This run uses the IHP SG13G2 PDK with a modified .lib file. The gates' delay, capacitance and power values were changed, so the results differ from those of the original IHP SG13G2. The other PDK files (.lef, .gds, wire RC) are unchanged.

$ cat src/rtl/alu_pipe.sv
// -----------------------------------------------------------------------------
// alu_pipe
//   Two-stage pipelined ALU with valid/ready handshakes on both sides.
//   The opcode map is invert-A / invert-B followed by a 3-bit function.
//   Status is {V,C,N,Z}. A user tag travels with each operation.
//   ovf_sticky records any delivered result that had V=1.
//
//   Stage 1 registers the operands, carry-in, select and tag.
//   Stage 2 registers the result, status and tag. out_valid is the
//   stage-2 valid bit.
//
// Optional feature (macro ALU_MUL_EN):
//   defined   -> function 7 is the low WIDTH bits of A'*B' (unsigned).
//                Partial products are registered with stage 1 and summed
//                ahead of stage 2, so latency is unchanged.
//   undefined -> function 7 returns 0 with status Z. No multiplier is built.
//
// Parameters:
//   WIDTH  operand/result width (power of two, >= 8)
//   TAG_W  user tag width
//
// Ports:
//   clk, rst             clock, synchronous active-high reset
//   in_valid / in_ready  input handshake
//   a, b, cin, sel       operands, adder carry-in,
//                        sel = {inv_a, inv_b, function[2:0]}
//   tag_in               tag accepted with the operation
//   out_valid/out_ready  output handshake
//   f, status, tag_out   result, {V,C,N,Z}, tag of the result
//   ovf_sticky, ovf_clr  sticky overflow flag and its clear
// -----------------------------------------------------------------------------
module alu_pipe #(
  parameter int WIDTH = 32,
  parameter int TAG_W = 4
) (
  input  logic             clk,
  input  logic             rst,
  input  logic             in_valid,
  output logic             in_ready,
  input  logic [WIDTH-1:0] a,
  input  logic [WIDTH-1:0] b,
  input  logic             cin,
  input  logic [4:0]       sel,
  input  logic [TAG_W-1:0] tag_in,
  output logic             out_valid,
  input  logic             out_ready,
  output logic [WIDTH-1:0] f,
  output logic [3:0]       status,
  output logic [TAG_W-1:0] tag_out,
  output logic             ovf_sticky,
  input  logic             ovf_clr
);

  localparam int SH_W = $clog2(WIDTH);

  localparam logic [2:0] FN_XOR = 3'd0;
  localparam logic [2:0] FN_AND = 3'd1;
  localparam logic [2:0] FN_OR  = 3'd2;
  localparam logic [2:0] FN_NOR = 3'd3;
  localparam logic [2:0] FN_ADD = 3'd4;
  localparam logic [2:0] FN_SLL = 3'd5;
  localparam logic [2:0] FN_SRL = 3'd6;
  localparam logic [2:0] FN_MUL = 3'd7;

  // ---------------------------------------------------------------------------
  // Pipeline control
  // ---------------------------------------------------------------------------
  logic             s1_valid;
  logic [WIDTH-1:0] s1_a;
  logic [WIDTH-1:0] s1_b;
  logic             s1_cin;
  logic [4:0]       s1_sel;
  logic [TAG_W-1:0] s1_tag;

  logic             s2_valid;

  logic             s1_load;
  logic             s1_adv;
  logic             deliver;

  // Stage 1 can take a new op whenever its current content can move on
  // this cycle. That happens when stage 2 is empty or is draining. This
  // keeps the pipe bubble-free, and in_ready depends combinationally on
  // out_ready.
  assign in_ready  = !s1_valid || !s2_valid || out_ready;
  assign s1_load   = in_valid && in_ready;
  assign s1_adv    = s1_valid && (!s2_valid || out_ready);
  assign deliver   = s2_valid && out_ready;
  assign out_valid = s2_valid;

  // ---------------------------------------------------------------------------
  // Stage 1 registers
  // ---------------------------------------------------------------------------
  always_ff @(posedge clk) begin
    if (rst) begin
      s1_valid <= 1'b0;
      s1_a     <= '0;
      s1_b     <= '0;
      s1_cin   <= 1'b0;
      s1_sel   <= '0;
      s1_tag   <= '0;
    end else begin
      if (s1_load) begin
        s1_valid <= 1'b1;
        s1_a     <= a;
        s1_b     <= b;
        s1_cin   <= cin;
        s1_sel   <= sel;
        s1_tag   <= tag_in;
      end else if (s1_adv) begin
        s1_valid <= 1'b0;
      end
    end
  end

`ifdef ALU_MUL_EN
  // ---------------------------------------------------------------------------
  // Multiplier, split across the two stages.
  // Only the low WIDTH bits of the product are needed. With H = WIDTH/2:
  //   A'*B' mod 2^W = lo*lo + ((lo_a*hi_b + hi_a*lo_b) mod 2^H) << H
  // The three partial products are formed from the inputs and registered
  // with stage 1. The final sum feeds stage 2.
  // ---------------------------------------------------------------------------
  localparam int HALF = WIDTH / 2;

  logic [WIDTH-1:0] in_ap;
  logic [WIDTH-1:0] in_bp;
  logic [WIDTH-1:0] pp_ll_d;
  logic [HALF-1:0]  pp_lh_d;
  logic [HALF-1:0]  pp_hl_d;
  logic [WIDTH-1:0] s1_pp_ll;
  logic [HALF-1:0]  s1_pp_lh;
  logic [HALF-1:0]  s1_pp_hl;
  logic [WIDTH-1:0] mul_f;

  assign in_ap   = sel[4] ? ~a : a;
  assign in_bp   = sel[3] ? ~b : b;
  assign pp_ll_d = {{HALF{1'b0}}, in_ap[HALF-1:0]} * {{HALF{1'b0}}, in_bp[HALF-1:0]};
  assign pp_lh_d = in_ap[HALF-1:0] * in_bp[WIDTH-1:HALF];
  assign pp_hl_d = in_ap[WIDTH-1:HALF] * in_bp[HALF-1:0];

  always_ff @(posedge clk) begin
    if (rst) begin
      s1_pp_ll <= '0;
      s1_pp_lh <= '0;
      s1_pp_hl <= '0;
    end else if (s1_load) begin
      s1_pp_ll <= pp_ll_d;
      s1_pp_lh <= pp_lh_d;
      s1_pp_hl <= pp_hl_d;
    end
  end

  assign mul_f = s1_pp_ll + {s1_pp_lh + s1_pp_hl, {HALF{1'b0}}};
`endif

  // ---------------------------------------------------------------------------
  // Stage 1 -> stage 2 combinational datapath
  // ---------------------------------------------------------------------------
  logic [WIDTH-1:0] ap;
  logic [WIDTH-1:0] bp;
  logic [WIDTH:0]   sum;
  logic [SH_W-1:0]  shamt;
  logic [WIDTH-1:0] f_d;
  logic             c_d;
  logic             v_d;
  logic [3:0]       status_d;

  assign ap    = s1_sel[4] ? ~s1_a : s1_a;
  assign bp    = s1_sel[3] ? ~s1_b : s1_b;
  assign sum   = {1'b0, ap} + {1'b0, bp} + {{WIDTH{1'b0}}, s1_cin};
  // Shift amount ignores b bits above SH_W-1; shifts use raw a, not A'.
  assign shamt = s1_b[SH_W-1:0];

  always_comb begin
    f_d = '0;
    c_d = 1'b0;
    v_d = 1'b0;
    case (s1_sel[2:0])
      FN_XOR: f_d = ap ^ bp;
      FN_AND: f_d = ap & bp;
      FN_OR:  f_d = ap | bp;
      FN_NOR: f_d = ~(ap | bp);
      FN_ADD: begin
        f_d = sum[WIDTH-1:0];
        c_d = sum[WIDTH];
        // Signed overflow: operands agree in sign, result does not.
        v_d = ~(ap[WIDTH-1] ^ bp[WIDTH-1]) & (sum[WIDTH-1] ^ ap[WIDTH-1]);
      end
      FN_SLL: f_d = s1_a << shamt;
      FN_SRL: f_d = s1_a >> shamt;
`ifdef ALU_MUL_EN
      FN_MUL: f_d = mul_f;
`else
      FN_MUL: f_d = '0;
`endif
      default: f_d = '0;
    endcase
    status_d = {v_d, c_d, f_d[WIDTH-1], (f_d == '0)};
  end

  // ---------------------------------------------------------------------------
  // Stage 2 registers (visible outputs)
  // ---------------------------------------------------------------------------
  always_ff @(posedge clk) begin
    if (rst) begin
      s2_valid <= 1'b0;
      f        <= '0;
      status   <= 4'b0001;
      tag_out  <= '0;
    end else begin
      if (s1_adv) begin
        s2_valid <= 1'b1;
        f        <= f_d;
        status   <= status_d;
        tag_out  <= s1_tag;
      end else if (deliver) begin
        s2_valid <= 1'b0;
      end
    end
  end

  // A setting delivery takes priority over a clear in the same cycle.
  always_ff @(posedge clk) begin
    if (rst) begin
      ovf_sticky <= 1'b0;
    end else if (deliver && status[3]) begin
      ovf_sticky <= 1'b1;
    end else if (ovf_clr) begin
      ovf_sticky <= 1'b0;
    end
  end

endmodule

$ cat config.mk
export PLATFORM = ihp-sg13g2
export DESIGN_NAME = alu_pipe
export DESIGN_NICKNAME = d
export VERILOG_FILES = /design/src/rtl/alu_pipe.sv
export SDC_FILE = /design/constraint.sdc
export NUM_CORES = 1
export LEC_CHECK = 0
export ABC_AREA = 1
export BUFFER_PORTS_ARGS = -buffer_cell sg13g2_buf_2
export CAP_MARGIN = 30
export CORE_MARGIN = 25
export CORE_UTILIZATION = 60
export DETAILED_ROUTE_END_ITERATION = 8
export LIB_FILES = /design/modified/sg13g2_stdcell_typ_1p20V_25C.lib
export MAX_ROUTING_LAYER = Metal4
export PLACE_DENSITY = 0.88
export RECOVER_POWER = 50
export SETUP_SLACK_MARGIN = 0.05
export SLEW_MARGIN = 10
export SYNTH_ARGS = -nofsm -noshare
export SYNTH_HDL_FRONTEND = slang
export SYNTH_SLANG_ARGS = --single-unit
$ cat constraint.sdc
create_clock -name clk -period 14.13 [get_ports clk]
set_clock_uncertainty 0.15 [all_clocks]
set_input_delay 2.826 -clock clk [delete_from_list [all_inputs] [get_ports clk]]
set_output_delay 2.826 -clock clk [all_outputs]
set_load 0.02 [all_outputs]
$ cat ihp-sg13g2_excerpts/config.mk
# From ihp-sg13g2/config.mk (excerpt)
# A value set with ?= is a default, which the design's own settings replace.
export DONT_USE_CELLS += \
sg13g2_lgcp_1 \
sg13g2_sighold \
sg13g2_slgcp_1 \
sg13g2_dfrbp_2
export CORE_MARGIN ?= 17.5
export PLACE_DENSITY ?= 0.65
export MIN_ROUTING_LAYER    ?= Metal2
export MAX_ROUTING_LAYER    ?= Metal5
$ cat ihp-sg13g2_excerpts/tech.lef
# From ihp-sg13g2/lef/sg13g2_tech.lef (excerpt)
LAYER Metal2
  TYPE ROUTING ;
  DIRECTION VERTICAL ;
  PITCH 0.48 ;
  WIDTH 0.20 ;
END Metal2
LAYER Metal3
  TYPE ROUTING ;
  DIRECTION HORIZONTAL ;
  PITCH 0.42 ;
  WIDTH 0.20 ;
END Metal3
LAYER Metal4
  TYPE ROUTING ;
  DIRECTION VERTICAL ;
  PITCH 0.48 ;
  WIDTH 0.20 ;
END Metal4
LAYER Metal5
  TYPE ROUTING ;
  DIRECTION HORIZONTAL ;
  PITCH 0.42 ;
  WIDTH 0.20 ;
END Metal5
# From ihp-sg13g2/lef/sg13g2_stdcell.lef (excerpt)
SITE CoreSite
  CLASS CORE ;
  SIZE 0.48 BY 3.78 ;
END CoreSite
$ cat ihp-sg13g2_excerpts/setRC.tcl
# From ihp-sg13g2/setRC.tcl (excerpt)
# Resistance in kohm and capacitance in pF, per um of wire. Final timing uses extracted values instead.
set_layer_rc -layer Metal2 -resistance 2.53519E-03 -capacitance 1.69121E-04
set_layer_rc -layer Metal3 -resistance 1.54329E-03 -capacitance 1.82832E-04
set_layer_rc -layer Metal4 -resistance 6.31424E-04 -capacitance 1.66454E-04
set_layer_rc -layer Metal5 -resistance 6.84051E-04 -capacitance 8.57431E-05
set_wire_rc -signal -resistance 2.07259E-03 -capacitance 1.73072E-04
set_wire_rc -clock -resistance 2.48603E-03 -capacitance 1.44812E-04
$ cat ihp-sg13g2_excerpts/modified/cells.lib
/* Modified .lib (not the original IHP SG13G2 values) */
/* Excerpt of the modified library that the flow read. Cells: for some kinds of gate, the type with
   the most instances after synthesis of the first run. Some cells of the worst setup path after
   layout of the first run are included. Some of that path's arcs have their delay table, with only
   the index points near the path's slews and loads. Where several tables fit an arc's edges, the
   slowest sets its delay; tables that set no delay on this path are left out. Further tables are
   examples, with their first few index points only. Everything else is left out. */
/* /design/modified/sg13g2_stdcell_typ_1p20V_25C.lib (modified) */
library (sg13g2_stdcell_typ_1p20V_25C) {
  delay_model : table_lookup;
  capacitive_load_unit (1,pf);
  leakage_power_unit : "1pW";
  time_unit : "1ns";
  voltage_unit : "1V";
  nom_voltage : 1.2;
  power_lut_template (POWER_7x7ds1) {
    variable_1 : input_transition_time;
    variable_2 : total_output_net_capacitance;
  }
  lu_table_template (TIMING_DELAY_7x7ds1) {
    variable_1 : input_net_transition;
    variable_2 : total_output_net_capacitance;
  }
  power_lut_template (passive_POWER_7x1ds1) {
    variable_1 : input_transition_time;
  }
  cell (sg13g2_a21oi_1) {
    area : 9.072;
    cell_leakage_power : 135.083;
    pin (Y) {
      direction : "output";
      function : "!((A1*A2)+B1)";
      max_capacitance : 0.3;
      internal_power () {
        related_pin : "B1";
        rise_power (POWER_7x7ds1) {
          index_1 ("0.0186, 0.0966, 0.174");
          index_2 ("0.001, 0.0234, 0.039");
          values ( \
            "0.00273393, 0.0032794, 0.00322908", \
            "0.00266146, 0.00297601, 0.00303457", \
            "0.0028492, 0.00288269, 0.00295523" \
          );
        }
      }
    }
    pin (A1) {
      direction : "input";
      capacitance : 0.00337559;
    }
    pin (A2) {
      direction : "input";
      capacitance : 0.00341543;
    }
    pin (B1) {
      direction : "input";
      capacitance : 0.00322368;
    }
  }
  cell (sg13g2_a221oi_1) {
    area : 14.5152;
    pin (Y) {
      direction : "output";
      function : "!((A1*A2)+(B1*B2)+C1)";
      max_capacitance : 0.3;
      timing () {
        related_pin : "C1";
        timing_sense : negative_unate;
        timing_type : combinational;
        when : "(!A1 * !A2 * B1 * !B2)";
        cell_rise (TIMING_DELAY_7x7ds1) {
          index_1 ("0.0966, 0.174, 0.3294");
          index_2 ("0.001, 0.0234");
          values ( \
            "0.141881, 0.413686", \
            "0.173774, 0.464673", \
            "0.218145, 0.562458" \
          );
        }
      }
    }
    pin (A1) {
      direction : "input";
      capacitance : 0.00332254;
    }
    pin (A2) {
      direction : "input";
      capacitance : 0.00336277;
    }
    pin (B1) {
      direction : "input";
      capacitance : 0.00327547;
    }
    pin (B2) {
      direction : "input";
      capacitance : 0.00338306;
    }
    pin (C1) {
      direction : "input";
      capacitance : 0.00319861;
    }
  }
  cell (sg13g2_and2_1) {
    area : 9.072;
    cell_leakage_power : 155.499;
    pin (X) {
      direction : "output";
      function : "(A*B)";
      max_capacitance : 0.3;
      timing () {
        related_pin : "A";
        timing_sense : positive_unate;
        timing_type : combinational;
        cell_rise (TIMING_DELAY_7x7ds1) {
          index_1 ("0.0186, 0.0966, 0.174");
          index_2 ("0.001, 0.0234, 0.039");
          values ( \
            "0.0921535, 0.187764, 0.248511", \
            "0.136897, 0.233861, 0.294502", \
            "0.166259, 0.264371, 0.325327" \
          );
        }
      }
    }
    pin (A) {
      direction : "input";
      capacitance : 0.00205947;
    }
    pin (B) {
      direction : "input";
      capacitance : 0.00205426;
    }
  }
  cell (sg13g2_buf_1) {
    area : 7.2576;
    cell_leakage_power : 116.936;
    pin (X) {
      direction : "output";
      function : "A";
      max_capacitance : 0.3;
      timing () {
        related_pin : "A";
        timing_sense : positive_unate;
        timing_type : combinational;
        cell_rise (TIMING_DELAY_7x7ds1) {
          index_1 ("0.0186, 0.0966");
          index_2 ("0.001, 0.0234, 0.039");
          values ( \
            "0.0591441, 0.137225, 0.18908", \
            "0.0987394, 0.177581, 0.229521" \
          );
        }
      }
    }
    pin (A) {
      direction : "input";
      capacitance : 0.002535;
    }
  }
  cell (sg13g2_dfrbpq_1) {
    area : 48.9888;
    cell_leakage_power : 684.091;
    pin (Q) {
      direction : "output";
      function : "IQ";
      max_capacitance : 0.3;
      timing () {
        related_pin : "CLK";
        timing_sense : non_unate;
        timing_type : rising_edge;
        cell_rise (TIMING_DELAY_7x7ds1) {
          index_1 ("0.0186, 0.0966");
          index_2 ("0.001, 0.0234");
          values ( \
            "0.179759, 0.254789", \
            "0.222965, 0.298657" \
          );
        }
      }
    }
    pin (CLK) {
      direction : "input";
      capacitance : 0.00271429;
      internal_power () {
        rise_power (passive_POWER_7x1ds1) {
          index_1 ("0.0186, 0.0966");
          values ( \
            "0.00994212, 0.00959445" \
          );
        }
      }
    }
    pin (D) {
      direction : "input";
      capacitance : 0.00139123;
    }
    pin (RESET_B) {
      direction : "input";
      capacitance : 0.00498493;
    }
    ff (IQ,IQN) {
      clear : "RESET_B'";
      clocked_on : "CLK";
      next_state : "D";
    }
  }
  cell (sg13g2_inv_1) {
    area : 5.4432;
    cell_leakage_power : 101.435;
    pin (Y) {
      direction : "output";
      function : "!(A)";
      max_capacitance : 0.3;
      timing () {
        related_pin : "A";
        timing_sense : negative_unate;
        timing_type : combinational;
        cell_rise (TIMING_DELAY_7x7ds1) {
          index_1 ("0.0966, 0.174");
          index_2 ("0.039, 0.0648, 0.108");
          values ( \
            "0.249896, 0.353729, 0.527", \
            "0.306294, 0.414632, 0.58849" \
          );
        }
      }
    }
    pin (A) {
      direction : "input";
      capacitance : 0.00255203;
    }
  }
  cell (sg13g2_mux2_1) {
    area : 18.144;
    cell_leakage_power : 335.021;
    pin (X) {
      direction : "output";
      function : "(!S*A0)+(S*A1)";
      max_capacitance : 0.3;
      timing () {
        related_pin : "A0";
        timing_sense : positive_unate;
        timing_type : combinational;
        cell_rise (TIMING_DELAY_7x7ds1) {
          index_1 ("0.0186, 0.0966, 0.174");
          index_2 ("0.001, 0.0234");
          values ( \
            "0.0847611, 0.160528", \
            "0.122863, 0.198986", \
            "0.14879, 0.225872" \
          );
        }
      }
    }
    pin (A0) {
      direction : "input";
      capacitance : 0.00264152;
    }
    pin (A1) {
      direction : "input";
      capacitance : 0.00274038;
    }
    pin (S) {
      direction : "input";
      capacitance : 0.00479779;
    }
  }
  cell (sg13g2_nand2_1) {
    area : 7.2576;
    cell_leakage_power : 117.806;
    pin (Y) {
      direction : "output";
      function : "!(A*B)";
      max_capacitance : 0.3;
    }
    pin (A) {
      direction : "input";
      capacitance : 0.00230874;
    }
    pin (B) {
      direction : "input";
      capacitance : 0.0023825;
    }
  }
  cell (sg13g2_nand4_1) {
    area : 10.8864;
    pin (Y) {
      direction : "output";
      function : "!(A*B*C*D)";
      max_capacitance : 0.3;
      timing () {
        related_pin : "C";
        timing_sense : negative_unate;
        timing_type : combinational;
        cell_fall (TIMING_DELAY_7x7ds1) {
          index_1 ("0.3294, 0.6408");
          index_2 ("0.001, 0.0234");
          values ( \
            "0.291012, 0.701982", \
            "0.360446, 0.857629" \
          );
        }
      }
    }
    pin (A) {
      direction : "input";
      capacitance : 0.00229682;
    }
    pin (B) {
      direction : "input";
      capacitance : 0.00240827;
    }
    pin (C) {
      direction : "input";
      capacitance : 0.00242326;
    }
    pin (D) {
      direction : "input";
      capacitance : 0.00239947;
    }
  }
  cell (sg13g2_nor2_1) {
    area : 7.2576;
    cell_leakage_power : 80.4358;
    pin (Y) {
      direction : "output";
      function : "!(A+B)";
      max_capacitance : 0.3;
      timing () {
        related_pin : "B";
        timing_sense : negative_unate;
        timing_type : combinational;
        cell_rise (TIMING_DELAY_7x7ds1) {
          index_1 ("0.0186, 0.0966, 0.174, 0.3294");
          index_2 ("0.001, 0.0234");
          values ( \
            "0.0655708, 0.310585", \
            "0.107889, 0.375898", \
            "0.130747, 0.437431", \
            "0.161943, 0.545502" \
          );
        }
      }
    }
    pin (A) {
      direction : "input";
      capacitance : 0.00288865;
    }
    pin (B) {
      direction : "input";
      capacitance : 0.00277311;
    }
  }
  cell (sg13g2_o21ai_1) {
    area : 9.072;
    cell_leakage_power : 163.366;
    pin (Y) {
      direction : "output";
      function : "!((A1+A2)*B1)";
      max_capacitance : 0.3;
      timing () {
        related_pin : "B1";
        timing_sense : negative_unate;
        timing_type : combinational;
        when : "(!A1 * A2)";
        cell_fall (TIMING_DELAY_7x7ds1) {
          index_1 ("0.174, 0.3294");
          index_2 ("0.001, 0.0234, 0.039");
          values ( \
            "0.0785692, 0.250309, 0.338076", \
            "0.0963629, 0.31589, 0.418666" \
          );
        }
      }
      internal_power () {
        related_pin : "B1";
        rise_power (POWER_7x7ds1) {
          index_1 ("0.0186, 0.0966");
          index_2 ("0.001, 0.0234");
          values ( \
            "0.00229577, 0.00299195", \
            "0.00208786, 0.002672" \
          );
        }
      }
    }
    pin (A1) {
      direction : "input";
      capacitance : 0.00384357;
    }
    pin (A2) {
      direction : "input";
      capacitance : 0.00380828;
    }
    pin (B1) {
      direction : "input";
      capacitance : 0.00365898;
    }
  }
  cell (sg13g2_or2_1) {
    area : 9.072;
    cell_leakage_power : 160.853;
    pin (X) {
      direction : "output";
      function : "(A+B)";
      max_capacitance : 0.3;
      timing () {
        related_pin : "A";
        timing_sense : positive_unate;
        timing_type : combinational;
        cell_rise (TIMING_DELAY_7x7ds1) {
          index_1 ("0.0186, 0.0966");
          index_2 ("0.001, 0.0234");
          values ( \
            "0.0772224, 0.167607", \
            "0.128137, 0.219238" \
          );
        }
      }
    }
    pin (A) {
      direction : "input";
      capacitance : 0.00212313;
    }
    pin (B) {
      direction : "input";
      capacitance : 0.00197552;
    }
  }
  cell (sg13g2_tiehi) {
    area : 7.2576;
    cell_leakage_power : 58.6468;
    pin (L_HI) {
      direction : "output";
      function : "1";
    }
  }
  cell (sg13g2_xnor2_1) {
    area : 14.5152;
    cell_leakage_power : 175.29;
    pin (Y) {
      direction : "output";
      function : "!(A^B)";
      max_capacitance : 0.3;
      timing () {
        related_pin : "A";
        timing_sense : non_unate;
        timing_type : combinational;
        cell_rise (TIMING_DELAY_7x7ds1) {
          index_1 ("0.0186, 0.0966");
          index_2 ("0.001, 0.0234");
          values ( \
            "0.0620116, 0.212513", \
            "0.0934091, 0.249185" \
          );
        }
      }
    }
    pin (A) {
      direction : "input";
      capacitance : 0.0059591;
    }
    pin (B) {
      direction : "input";
      capacitance : 0.00539361;
    }
  }
}
Results with the modified .lib:
* Cells and area after synthesis of the first run, for the excerpt's cell types *
cells by type
  cell              number  area of all instances (µm²)
  o21ai_1           297     2,694.4
  inv_1             283     1,540.4
  nand2_1           221     1,603.9
  a21oi_1           216     1,959.6
  nor2_1            166     1,204.8
  buf_1             121     878.2
  dfrbpq_1          116     5,682.7
  xnor2_1           50      725.8
  a221oi_1          34      493.5
  mux2_1            21      381.0
  and2_1            21      190.5
  nand4_1           7       76.2
  or2_1             1       9.1
  tiehi             1       7.3
  other types (18)  201     2,361.8
  total             1,756   19,809.1

* Worst setup path after layout of the first run, arc by arc *
Extracted parasitics: loads include the wires, and delays are computed at the effective capacitance, not at the whole load.

launch
  path kind = input to register
  input arrival = 2.8260 ns

arc by arc
  cell      arc      edge in and out  wire delay to the input (ns)  input slew (ns)  load capacitance (pF)  arc delay (ns)
  buf_1     A to X   rise to rise     0.0001                        0.0001           0.0083                 0.0750
  inv_1     A to Y   rise to fall     0.0001                        0.0497           0.0057                 0.0592
  nand2_1   A to Y   fall to rise     0.0000                        0.0416           0.0074                 0.0955
  nand2_1   A to Y   rise to fall     0.0000                        0.0948           0.0101                 0.1908
  inv_1     A to Y   fall to rise     0.0001                        0.1519           0.0721                 0.4256
  nand4_1   C to Y   rise to fall     0.0024                        0.4336           0.0059                 0.4106
  a221oi_1  C1 to Y  fall to rise     0.0001                        0.2771           0.0049                 0.2594
  o21ai_1   B1 to Y  rise to fall     0.0000                        0.2262           0.0055                 0.1224
  a221oi_1  C1 to Y  fall to rise     0.0000                        0.0968           0.0132                 0.2902
  nand2_1   A to Y   rise to fall     0.0002                        0.3624           0.0036                 0.2081
  nor3_1    C to Y   fall to rise     0.0000                        0.1875           0.0072                 0.2949
  nand4_1   D to Y   rise to fall     0.0001                        0.2765           0.0043                 0.3368
  nor3_1    C to Y   fall to rise     0.0000                        0.2728           0.0046                 0.2780
  nand3b_1  B to Y   rise to fall     0.0000                        0.2483           0.0057                 0.2844
  nor2_1    B to Y   fall to rise     0.0001                        0.1913           0.0057                 0.2009
  nand2_1   A to Y   rise to fall     0.0001                        0.1677           0.0052                 0.1750
  nor2_1    B to Y   fall to rise     0.0001                        0.1271           0.0027                 0.1389
  nand2_1   A to Y   rise to fall     0.0000                        0.1142           0.0042                 0.1417
  nor4_1    C to Y   fall to rise     0.0000                        0.1128           0.0050                 0.3208
  nand2_1   A to Y   rise to fall     0.0001                        0.3046           0.0050                 0.2161
  nor3_1    C to Y   fall to rise     0.0000                        0.1636           0.0081                 0.3025
  nand3_1   A to Y   rise to fall     0.0001                        0.2813           0.0067                 0.2925
  nor3_1    B to Y   fall to rise     0.0001                        0.2271           0.0042                 0.2798
  nand3_1   A to Y   rise to fall     0.0000                        0.2260           0.0048                 0.2414
  o21ai_1   A1 to Y  fall to rise     0.0000                        0.1906           0.0020                 0.1569

end of the path
  data arrival time = 8.6275 ns
  data required time = 14.2890 ns
  slack = 5.6615 ns

Results with the modified .lib:
==> results of run 1 <==
cell usage in the layout, fill, tap and decap left out:
master and n:
a21o_1 18, a21oi_1 216, a21oi_2 11, a221oi_1 34, a22oi_1 14, and2_1 21
and3_1 1, buf_1 194, buf_16 16, buf_2 89, buf_8 33, dfrbpq_1 116
inv_1 283, mux2_1 21, nand2_1 222, nand2_2 6, nand2b_1 8, nand2b_2 1
nand3_1 37, nand3b_1 3, nand4_1 7, nor2_1 166, nor2_2 5, nor2b_1 2
nor3_1 28, nor3_2 2, nor4_1 9, o21ai_1 297, or2_1 1, tiehi 116
xnor2_1 50, xor2_1 42
metrics by stage:
stage | total power, W | setup WS, ns | utilization
after CTS | 0.001355 | 5.920 | 0.7266
after global routing | 0.001413 | 5.331 | 0.7240
final | 0.001361 | 5.661 | 0.7240
after global placement | 0.0007619 | 5.751 | 0.6764
after detailed placement | 0.0007709 | 5.560 | 0.6764
after floorplan | 0.0006749 | 6.879 | -
worst max-delay path, cell delays in order:
cell and delay [ns]:
buf_1 0.08, inv_1 0.06, nand2_1 0.10, nand2_1 0.19
inv_1 0.43, nand4_1 0.41, a221oi_1 0.26, o21ai_1 0.12
a221oi_1 0.29, nand2_1 0.21, nor3_1 0.29, nand4_1 0.34
nor3_1 0.28, nand3b_1 0.28, nor2_1 0.20, nand2_1 0.17
nor2_1 0.14, nand2_1 0.14, nor4_1 0.32, nand2_1 0.22
nor3_1 0.30, nand3_1 0.29, nor3_1 0.28, nand3_1 0.24
o21ai_1 0.16
cells in the mapped netlist (all sizes together), types with 9 or more instances:
| cell | instances |
|---|---|
| o21ai | 297 |
| inv | 283 |
| nand2 | 228 |
| a21oi | 227 |
| nor2 | 171 |
| buf | 134 |
| dfrbpq | 116 |
| xnor2 | 50 |
| xor2 | 42 |
| nand3 | 37 |
| a221oi | 34 |
| nor3 | 30 |
| and2 | 21 |
| mux2 | 21 |
| a21o | 18 |
| a22oi | 14 |
| nand2b | 9 |
| nor4 | 9 |
area by class of cell:
cell class / count / area [sq um] / area share
Timing Repair Buffer: 271 / 2107 / 0.09050
Tie cell: 116 / 841.9 / 0.03617
Clock buffer: 61 / 1613 / 0.06930
Multi-Input combinational cell: 1222 / 11490 / 0.4937
Sequential cell: 116 / 5683 / 0.2441
Inverter: 283 / 1540 / 0.06618
power groups by stage:
stage / sequential (W) / clock (W) / combinational (W)
final: 0.000438 / 0.000581 / 0.000343
after detailed placement: 0.000441 / 0 / 0.000330
after global placement: 0.000440 / 0 / 0.000322
after CTS: 0.000438 / 0.000583 / 0.000334
after global routing: 0.000440 / 0.000602 / 0.000372
after floorplan: 0.000440 / 0 / 0.000235
state kept, by name, indices dropped and copies added (netlist names):
signal and count:
out_valid 1, f 31, ovf_sticky 1, s1_sel 5
s1_cin 1, tag_out 4, s1_b 32, status 4
s1_valid 1, s1_a 32, s1_tag 4
cell families (layout without fill, tap and decap cells):
kind of cell              Yosys count  after routing  synth area share
AOI/OAI and AO/OA                 590            590            0.2871
and+or+nand+nor                   519            519            0.2065
xor gates and xnor gates           92             92           0.06741
muxes                              21             21           0.01923
other                               1            116         0.0003664
buffers and inverters             417            615            0.1324
DFF                               116            116            0.2869
how the worst max path moves through the flow:
stage | start | endpoint | slack, ns | cells after the start
6_report | out_ready | status[0] | 5.66 | 25
2_1_floorplan | out_ready | status[0] | 6.88 | 25
3_3_place_gp | out_ready | status[0] | 5.75 | 25
5_1_grt | out_ready | status[0] | 5.33 | 25
4_1_cts | out_ready | status[0] | 5.92 | 25
3_5_place_dp | out_ready | status[0] | 5.56 | 25
routing by layer:
| metal | wire length (microns) | vias to the layer above | GRT usage |
|---|---|---|---|
| Metal5 | 0 | - | - |
| Metal4 | 6492 | 0 | 0.01650 |
| Metal3 | 23410 | 915 | 0.1986 |
| Metal2 | 24420 | 5962 | 0.3253 |
| Metal1 | - | 6312 | - |
==> flow_metrics.tcl, run 1 <==
set metrics [dict create \
    outcome "finished, violations left" \
    start_kind "input port" \
    wl_per_cell_microns 26.25 \
    combPwrFrac 0.252 \
    synth_area_per_cell_sq_um 11.28 \
    p_switching_w 0.0003773 \
    nNetsFinal 2138 \
    dp.cells 2008 \
    ys_ff_latch 116 \
    setup_viol 0 \
    hold_path_class "reg2reg" \
    cp_max_fo 8 \
    seq_area_frac_synth 0.2869 \
    hpwl_microns 44060 \
    end_kind "flip-flop" \
    fp.dieH_microns 231.7 \
    die-area_sq_mm 0.05369 \
    gp_congestion 0.7711 \
    drc_errors 0 \
    synthTopCellsByArea "dfrbpq_1 29%, o21ai_1 14%, a21oi_1 9.9%" \
    placed_area_sq_mm 0.02175 \
    clock_path_buffers 3 \
    insertion_delay_ns 0.47 \
    avgViaCountPerCell 6.375 \
    drt-total-wl_microns 54320 \
    intPower_w 0.0009831 \
    start_util 0.6162 \
    num-fill-cells 1655 \
    clkTransAtPathRegs_ns 0.03 \
    drt_iter0_markers 1181 \
    finalMaxSlewViolations 0 \
    grt_pass1_wl_microns 82890 \
    drv_fanout 1 \
    area_delta_synth_final_pct 17.50 \
    cts_max_level 5 \
    min_period_ns 8.469 \
    synth_top_cell_by_area "dfrbpq_1" \
    r2r_cells 30 \
    worstHoldStart "s1_b[25]" \
    tns_ns 0 \
    yosysTopAreaCellShare 0.2869 \
    hold_viol 0 \
    drive_gt1_frac 0.07878 \
    netlist_instances 1756 \
    cap_viol_max_count 0 \
    ir_worst_vdd_mv 4.148 \
    hold_slack_ns 0.2401 \
    grt.total_usage 0.1817 \
    power.leakage_nw 741.9 \
    arrival_ns 8.63 \
    cp.required_ns 14.29 \
    io_pins 122 \
    pwr-share-clk 0.427 \
    instances_no_fill 2069 \
    post_cts_resized 0 \
    seqPwrFrac 0.322 \
    core_sq_mm 0.03215 \
    slew_headroom 0.5055 \
    io_buffers 121 \
    tritoncts "done" \
    timing.rr.end "status[0]" \
    cts_setup_buffers 0 \
    cts-buffers-inserted 49 \
    syn_area_sq_mm 0.01981 \
    yosys_warnings 1 \
    clock-root-buffer "buf_8" \
    drt_pre_antenna_iters 5 \
    grt_setup_unrepaired "false" \
    grt-ovfl-total 0 \
    violations "max-fanout violations" \
    cts_sinks 116 \
    yosysUniqueCellTypes 32 \
    core.rowCount 47 \
    timing.final.crit_share 0.5993 \
    hold_path_depth 2 \
    hold_end "s1_b[25]" \
    crit_type "in2reg" \
    p_sw_frac 0.2772 \
    well_tap_count 0 \
    grt_max_degree 17 \
    num_antenna_cells 0 \
    power_density_mw_per_mm2 58.47 \
    antenna_found_initial 0 \
    clock.fmax_ghz 0.1181 \
    ctsHoldBuffers 0 \
    regToRegSetupSlack_ns 6.73 \
    vias 13189 \
    die_x_microns 231.7 \
    finalInstanceArea_sq_mm 0.02328 \
    first_global_vias 12109 \
    ys.flop_type "dfrbpq_1" \
    worstMarginPinSlew_ns 1.240 \
    r2r-start "s1_b[0]" \
    route.antenna.remaining_nets 0 \
]
(Power assumes the default switching activity.)
==> run 2, diff against run 1 <==
Settings changed: CORE_UTILIZATION 60 to 56, PLACE_DENSITY 0.88 to 0.87.
Clock period 14.13 ns to 6.85 ns, I/O delays scaled along.
Results with the modified .lib:
==> run 2 against run 1 <==
The run still ends with max-fanout violations unresolved. Non-clock buffer count rose by 63. Critical path depth rose by 23. Via count rose by 3.4%. Clock-buffer cell count did not move. Hold slack barely moved. Clock power rose by 110%. Combinational power rose by 120%. Final cell count rose by 3.0%. Sequential share of layout area fell by 0.54 points. Setup slack got worse by 5.4 ns. Sequential cell count did not move.
==> flow_metrics.tcl, run 2 (synthesis gave the netlist of run 1 again) <==
set metrics [dict create \
    pre_cts_ws_ns 0.3079 \
    final_cell_mix "297 x o21ai_1, 283 x inv_1, 248 x buf_1, 221 x nand2_1, 216 x a21oi_1" \
    drc_errors 0 \
    hold_viol 0 \
    drt_iter0_markers 1477 \
    fp.dieH_microns 238.1 \
    num_antenna_cells 0 \
    cts_max_level 5 \
    cts_sinks 116 \
    avgViaCountPerCell 6.395 \
    dp.cells 2022 \
    outcome "finished, violations left" \
    first_global_vias 12182 \
    clkTransAtPathRegs_ns 0.03 \
    gp_congestion 0.8572 \
    clock_path_buffers 3 \
    route.antenna.remaining_nets 0 \
    start_kind "input port" \
    top_regs "s1_a (32), s1_b (32), f (31)" \
    vias 13634 \
    worstHoldStart "s1_tag[2]" \
    drt_pre_antenna_iters 5 \
    hpwl_microns 44840 \
    drv_fanout 1 \
    r2r-start "s1_b[1]" \
    finalMaxSlewViolations 0 \
    io_buffers 121 \
    timing.final.crit_share 0.9617 \
    instances_no_fill 2132 \
    layout_commonest_cell "o21ai_1" \
    area_delta_synth_final_pct 20.15 \
    violations "max-fanout violations" \
    clock.fmax_ghz 0.1518 \
    nNetsFinal 2201 \
    cp_max_fo 2 \
    worstMarginPinSlew_ns 0.8778 \
    r2r_cells 48 \
    die-area_sq_mm 0.05668 \
    setup_viol 0 \
    tritoncts "done" \
    cp.required_ns 7.05 \
    grt.total_usage 0.1731 \
    end_kind "flip-flop" \
    grt_pass1_wl_microns 83500 \
    wl_metal3_microns 23820 \
    grt_max_degree 17 \
    cts-buffers-inserted 49 \
    crit_type "in2reg" \
    finalWorstSetupSlack_ns 0.2621 \
    io_pins 122 \
    wl_metal2_microns 25340 \
    cap_viol_max_count 0 \
    core_sq_mm 0.03467 \
    wl_per_cell_microns 26.56 \
    drive_gt1_frac 0.08396 \
    crit_path_start "out_ready" \
    ir_worst_vdd_mv 2.867 \
    min_period_ns 6.588 \
    hold_path_class "reg2reg" \
    hold_path_depth 2 \
    grt_setup_unrepaired "true" \
    ctsHoldBuffers 0 \
    antenna_found_initial 0 \
    insertion_delay_ns 0.48 \
    crit_top_cell "buf_1" \
    grt-ovfl-total 0 \
    core.rowCount 49 \
    drt-total-wl_microns 56620 \
    arrival_ns 6.78 \
    power.leakage_nw 879.4 \
    finish.utilization 0.6864 \
    wl_metal4_microns 7460 \
    die_x_microns 238.1 \
    clock-root-buffer "buf_8" \
    well_tap_count 0 \
    slowest_delay_ns 0.29 \
    slew_headroom 0.6499 \
    start_util 0.5713 \
    power_density_mw_per_mm2 119.7 \
    slowest_stage "nand4_1" \
]
==> run 2: area by class of cell <==
cell class,count,area (sq um)
clock buffers,61,1613
fillers,1785,10870
inverters,283,1540
multi-input cells,1222,11540
flip-flops and latches,116,5683
tie cells,116,841.9
repair buffers,334,2580
==> run 2: power breakdown <==
group | total, W | switching (W) | internal, W
Clock | 0.00120 | 0.000299 | 0.000903
Combinational | 0.000746 | 0.000477 | 0.000268
Sequential | 0.000901 | 0.0000262 | 0.000875
Total | 0.00285 | 0.000802 | 0.00205
==> run 2: path summary, 6_finish.rpt <==
path / to / slack [ns]
worst max register to register: f[1] / 0.29
worst min register to register: s1_tag[2] / 0.24
worst min-delay path: s1_tag[2] / 0.24
worst max-delay path: f[1] / 0.26
==> run 2: critical path, delay by kind of cell <==
kind	cells	cell delay, ns
buffers and inverters	41	4.14
AOI/OAI and AO/OA	3	0.58
and+or+nand+nor	4	0.69
==> run 2: per-stage QoR <==
step                      instance area (sq um)  hold slack [ns]  setup TNS, ns  total power (W)
after floorplan                           20640           0.2107              0         0.001392
after global placement                    21850           0.2281              0         0.001578
after detailed placement                  21850           0.2313              0         0.001596
after CTS                                 23470           0.2416              0         0.002803
after global routing                      23800           0.2587       -0.01957         0.002947
final                                     23800           0.2398              0         0.002849
==> run 2: timing repair <==
action | CTS | global route
resized for setup | 0 | 10
endpoints found under the setup margin | 0 | 3
hold endpoints to repair | 0 | 0
setup buffers | 0 | 49
==> run 2: layer usage <==
metal,part of all wire,up-vias,GRT usage
Metal1,-,6437,-
Metal2,0.45,6151,0.3091
Metal3,0.42,1046,0.1858
Metal4,0.13,0,0.02082
Metal5,0,-,-
==> run 3, diff against run 2 <==
Settings changed: CORE_UTILIZATION 56 to 45, PLACE_DENSITY 0.87 to 0.73.
Results with the modified .lib:
==> run 3 against run 2 <==
The run still ends with max-fanout violations unresolved. Total power down 0.78%. Sequential share of layout area up 0.36 points. Core utilization down 15 points. Final cell count down 2.1%. Die area up 19%. Largest cell class unchanged. Largest power group unchanged.
==> flow_metrics.tcl, run 3 (synthesis gave the netlist of run 1 again) <==
set metrics [dict create \
    outcome "finished, violations left" \
    violations "max-fanout violations" \
    crit_type "reg2reg" \
    cts_sinks 116 \
    min_period_ns 6.418 \
    clock_path_buffers 3 \
    io_pins 122 \
    first_global_vias 12307 \
    arrival_ns 6.58 \
    top_regs "s1_a (32), s1_b (32), f (31)" \
    nNetsFinal 2156 \
    avgViaCountPerCell 6.132 \
    route.antenna.remaining_nets 0 \
    cts_max_level 5 \
    slew_headroom 0.3643 \
    end_kind "flip-flop" \
    drt_iter0_markers 1053 \
    tns_ns 0 \
    cp_max_fo 8 \
    io_buffers 121 \
    cp.required_ns 7.01 \
    start_kind "flip-flop" \
    finish.utilization 0.5389 \
    worstMarginPinSlew_ns 1.594 \
    die_x_microns 259.8 \
    drc_errors 0 \
    grt-ovfl-total 0 \
    tritoncts "done" \
    vias 12797 \
    core_sq_mm 0.04351 \
    grt_max_degree 17 \
    final_cell_mix "297 x o21ai_1, 283 x inv_1, 221 x nand2_1, 216 x a21oi_1, 207 x buf_1" \
    well_tap_count 0 \
    insertion_delay_ns 0.48 \
    finalMaxSlewViolations 0 \
    ir_worst_vdd_mv 4.393 \
    clock-root-buffer "buf_8" \
    drive_gt1_frac 0.08289 \
    die-area_sq_mm 0.06750 \
    gp_congestion 0.7839 \
    drt_pre_antenna_iters 5 \
    cts-buffers-inserted 49 \
    layout_commonest_cell "o21ai_1" \
    drv_fanout 1 \
    finalInstanceArea_sq_mm 0.02345 \
    start_util 0.4553 \
    grt_pass1_wl_microns 83300 \
    hold_path_class "reg2reg" \
    cap_viol_max_count 0 \
    power.leakage_nw 1419 \
    clock.fmax_ghz 0.1558 \
    grt.total_usage 0.1451 \
    drt-total-wl_microns 54930 \
    area_delta_synth_final_pct 18.37 \
    hold_viol 0 \
    num_antenna_cells 0 \
    grt_setup_unrepaired "true" \
    fp.dieH_microns 259.8 \
    antenna_found_initial 0 \
    clkTransAtPathRegs_ns 0.03 \
    power_density_mw_per_mm2 120.5 \
    placed_area_sq_mm 0.02183 \
    wl_per_cell_microns 26.32 \
    setup_viol 0 \
    core.rowCount 55 \
    timing.final.crit_share 0.9369 \
    hpwl_microns 45660 \
]
## run 3: cell count changes in the layout (fill, tap and decap cells not counted), sizes merged
cell | before | now
buf | 395 | 350
## run 3: final cells by class
| class | instances | area, sq um |
|---|---|---|
| sequential | 116 | 5683 |
| fill | 2683 | 20060 |
| multi-input combinational | 1222 | 11530 |
| inverter | 283 | 1540 |
| tie | 116 | 841.9 |
| timing repair buffer | 289 | 2246 |
| clock buffer | 61 | 1613 |
## run 3: timing repair
| item | in CTS | in global routing |
|---|---|---|
| setup buffers | 0 | 7 |
| hold buffers | 0 | 0 |
| gates resized for setup | 0 | 4 |
| setup endpoints to repair | 0 | 4 |
## run 3: worst max-delay path, cell delays in order (launching register included)
cell and delay [ns]:
dfrbpq_1 0.26, buf_1 0.21, buf_1 0.24, buf_1 0.22, buf_1 0.21, buf_1 0.23, nand2_1 0.18, o21ai_1 0.10
inv_1 0.15, o21ai_1 0.27, nor2_2 0.23, a221oi_1 0.27, nand2_1 0.17, a221oi_1 0.25, nand4_1 0.35, nor3_1 0.26
nand3b_1 0.25, nor2_1 0.16, nand2_1 0.18, nor2_1 0.14, nand2_1 0.17, nor4_2 0.28, nand2_1 0.18, nor3_1 0.22
nand3_1 0.27, nor3_1 0.26, nand3_1 0.24, o21ai_1 0.15
## run 3: report_power, final
| group | switching [W] | internal, W |
|---|---|---|
| clock | 0.000299 | 0.000903 |
| sequential | 0.0000276 | 0.000875 |
| combinational | 0.000464 | 0.000257 |
| total | 0.000790 | 0.00203 |
## run 3: metal layers
metal	up-vias	wire length, microns	GRT usage
Metal3	646	24400	0.1668
Metal4	0	4952	0.006938
Metal5	-	0	-
Metal2	5806	25580	0.2559
Metal1	6345	-	-
## run 3: path summary, 6_finish.rpt
| check | cells past startpoint | slack (ns) | from | to |
|---|---|---|---|---|
| hold / removal | 2 | 0.24 | s1_b[22] | s1_b[22] |
| setup / recovery | 27 | 0.43 | s1_b[1] | status[0] |
| setup reg to reg | 27 | 0.43 | s1_b[1] | status[0] |
| hold reg to reg | 2 | 0.24 | s1_b[22] | s1_b[22] |
## run 3: metrics by stage
step / setup slack, ns / instances / power (W) / hold slack [ns]
CTS: 0.4003 / 2080 / 0.002811 / 0.2425
floorplan: 1.055 / 1871 / 0.001392 / 0.2107
detailed placement: 0.3365 / 2019 / 0.001603 / 0.2325
global route: -0.1124 / 2087 / 0.002944 / 0.2559
global placement: 0.4052 / 2019 / 0.001593 / 0.2316
finish: 0.4323 / 2087 / 0.002827 / 0.2361
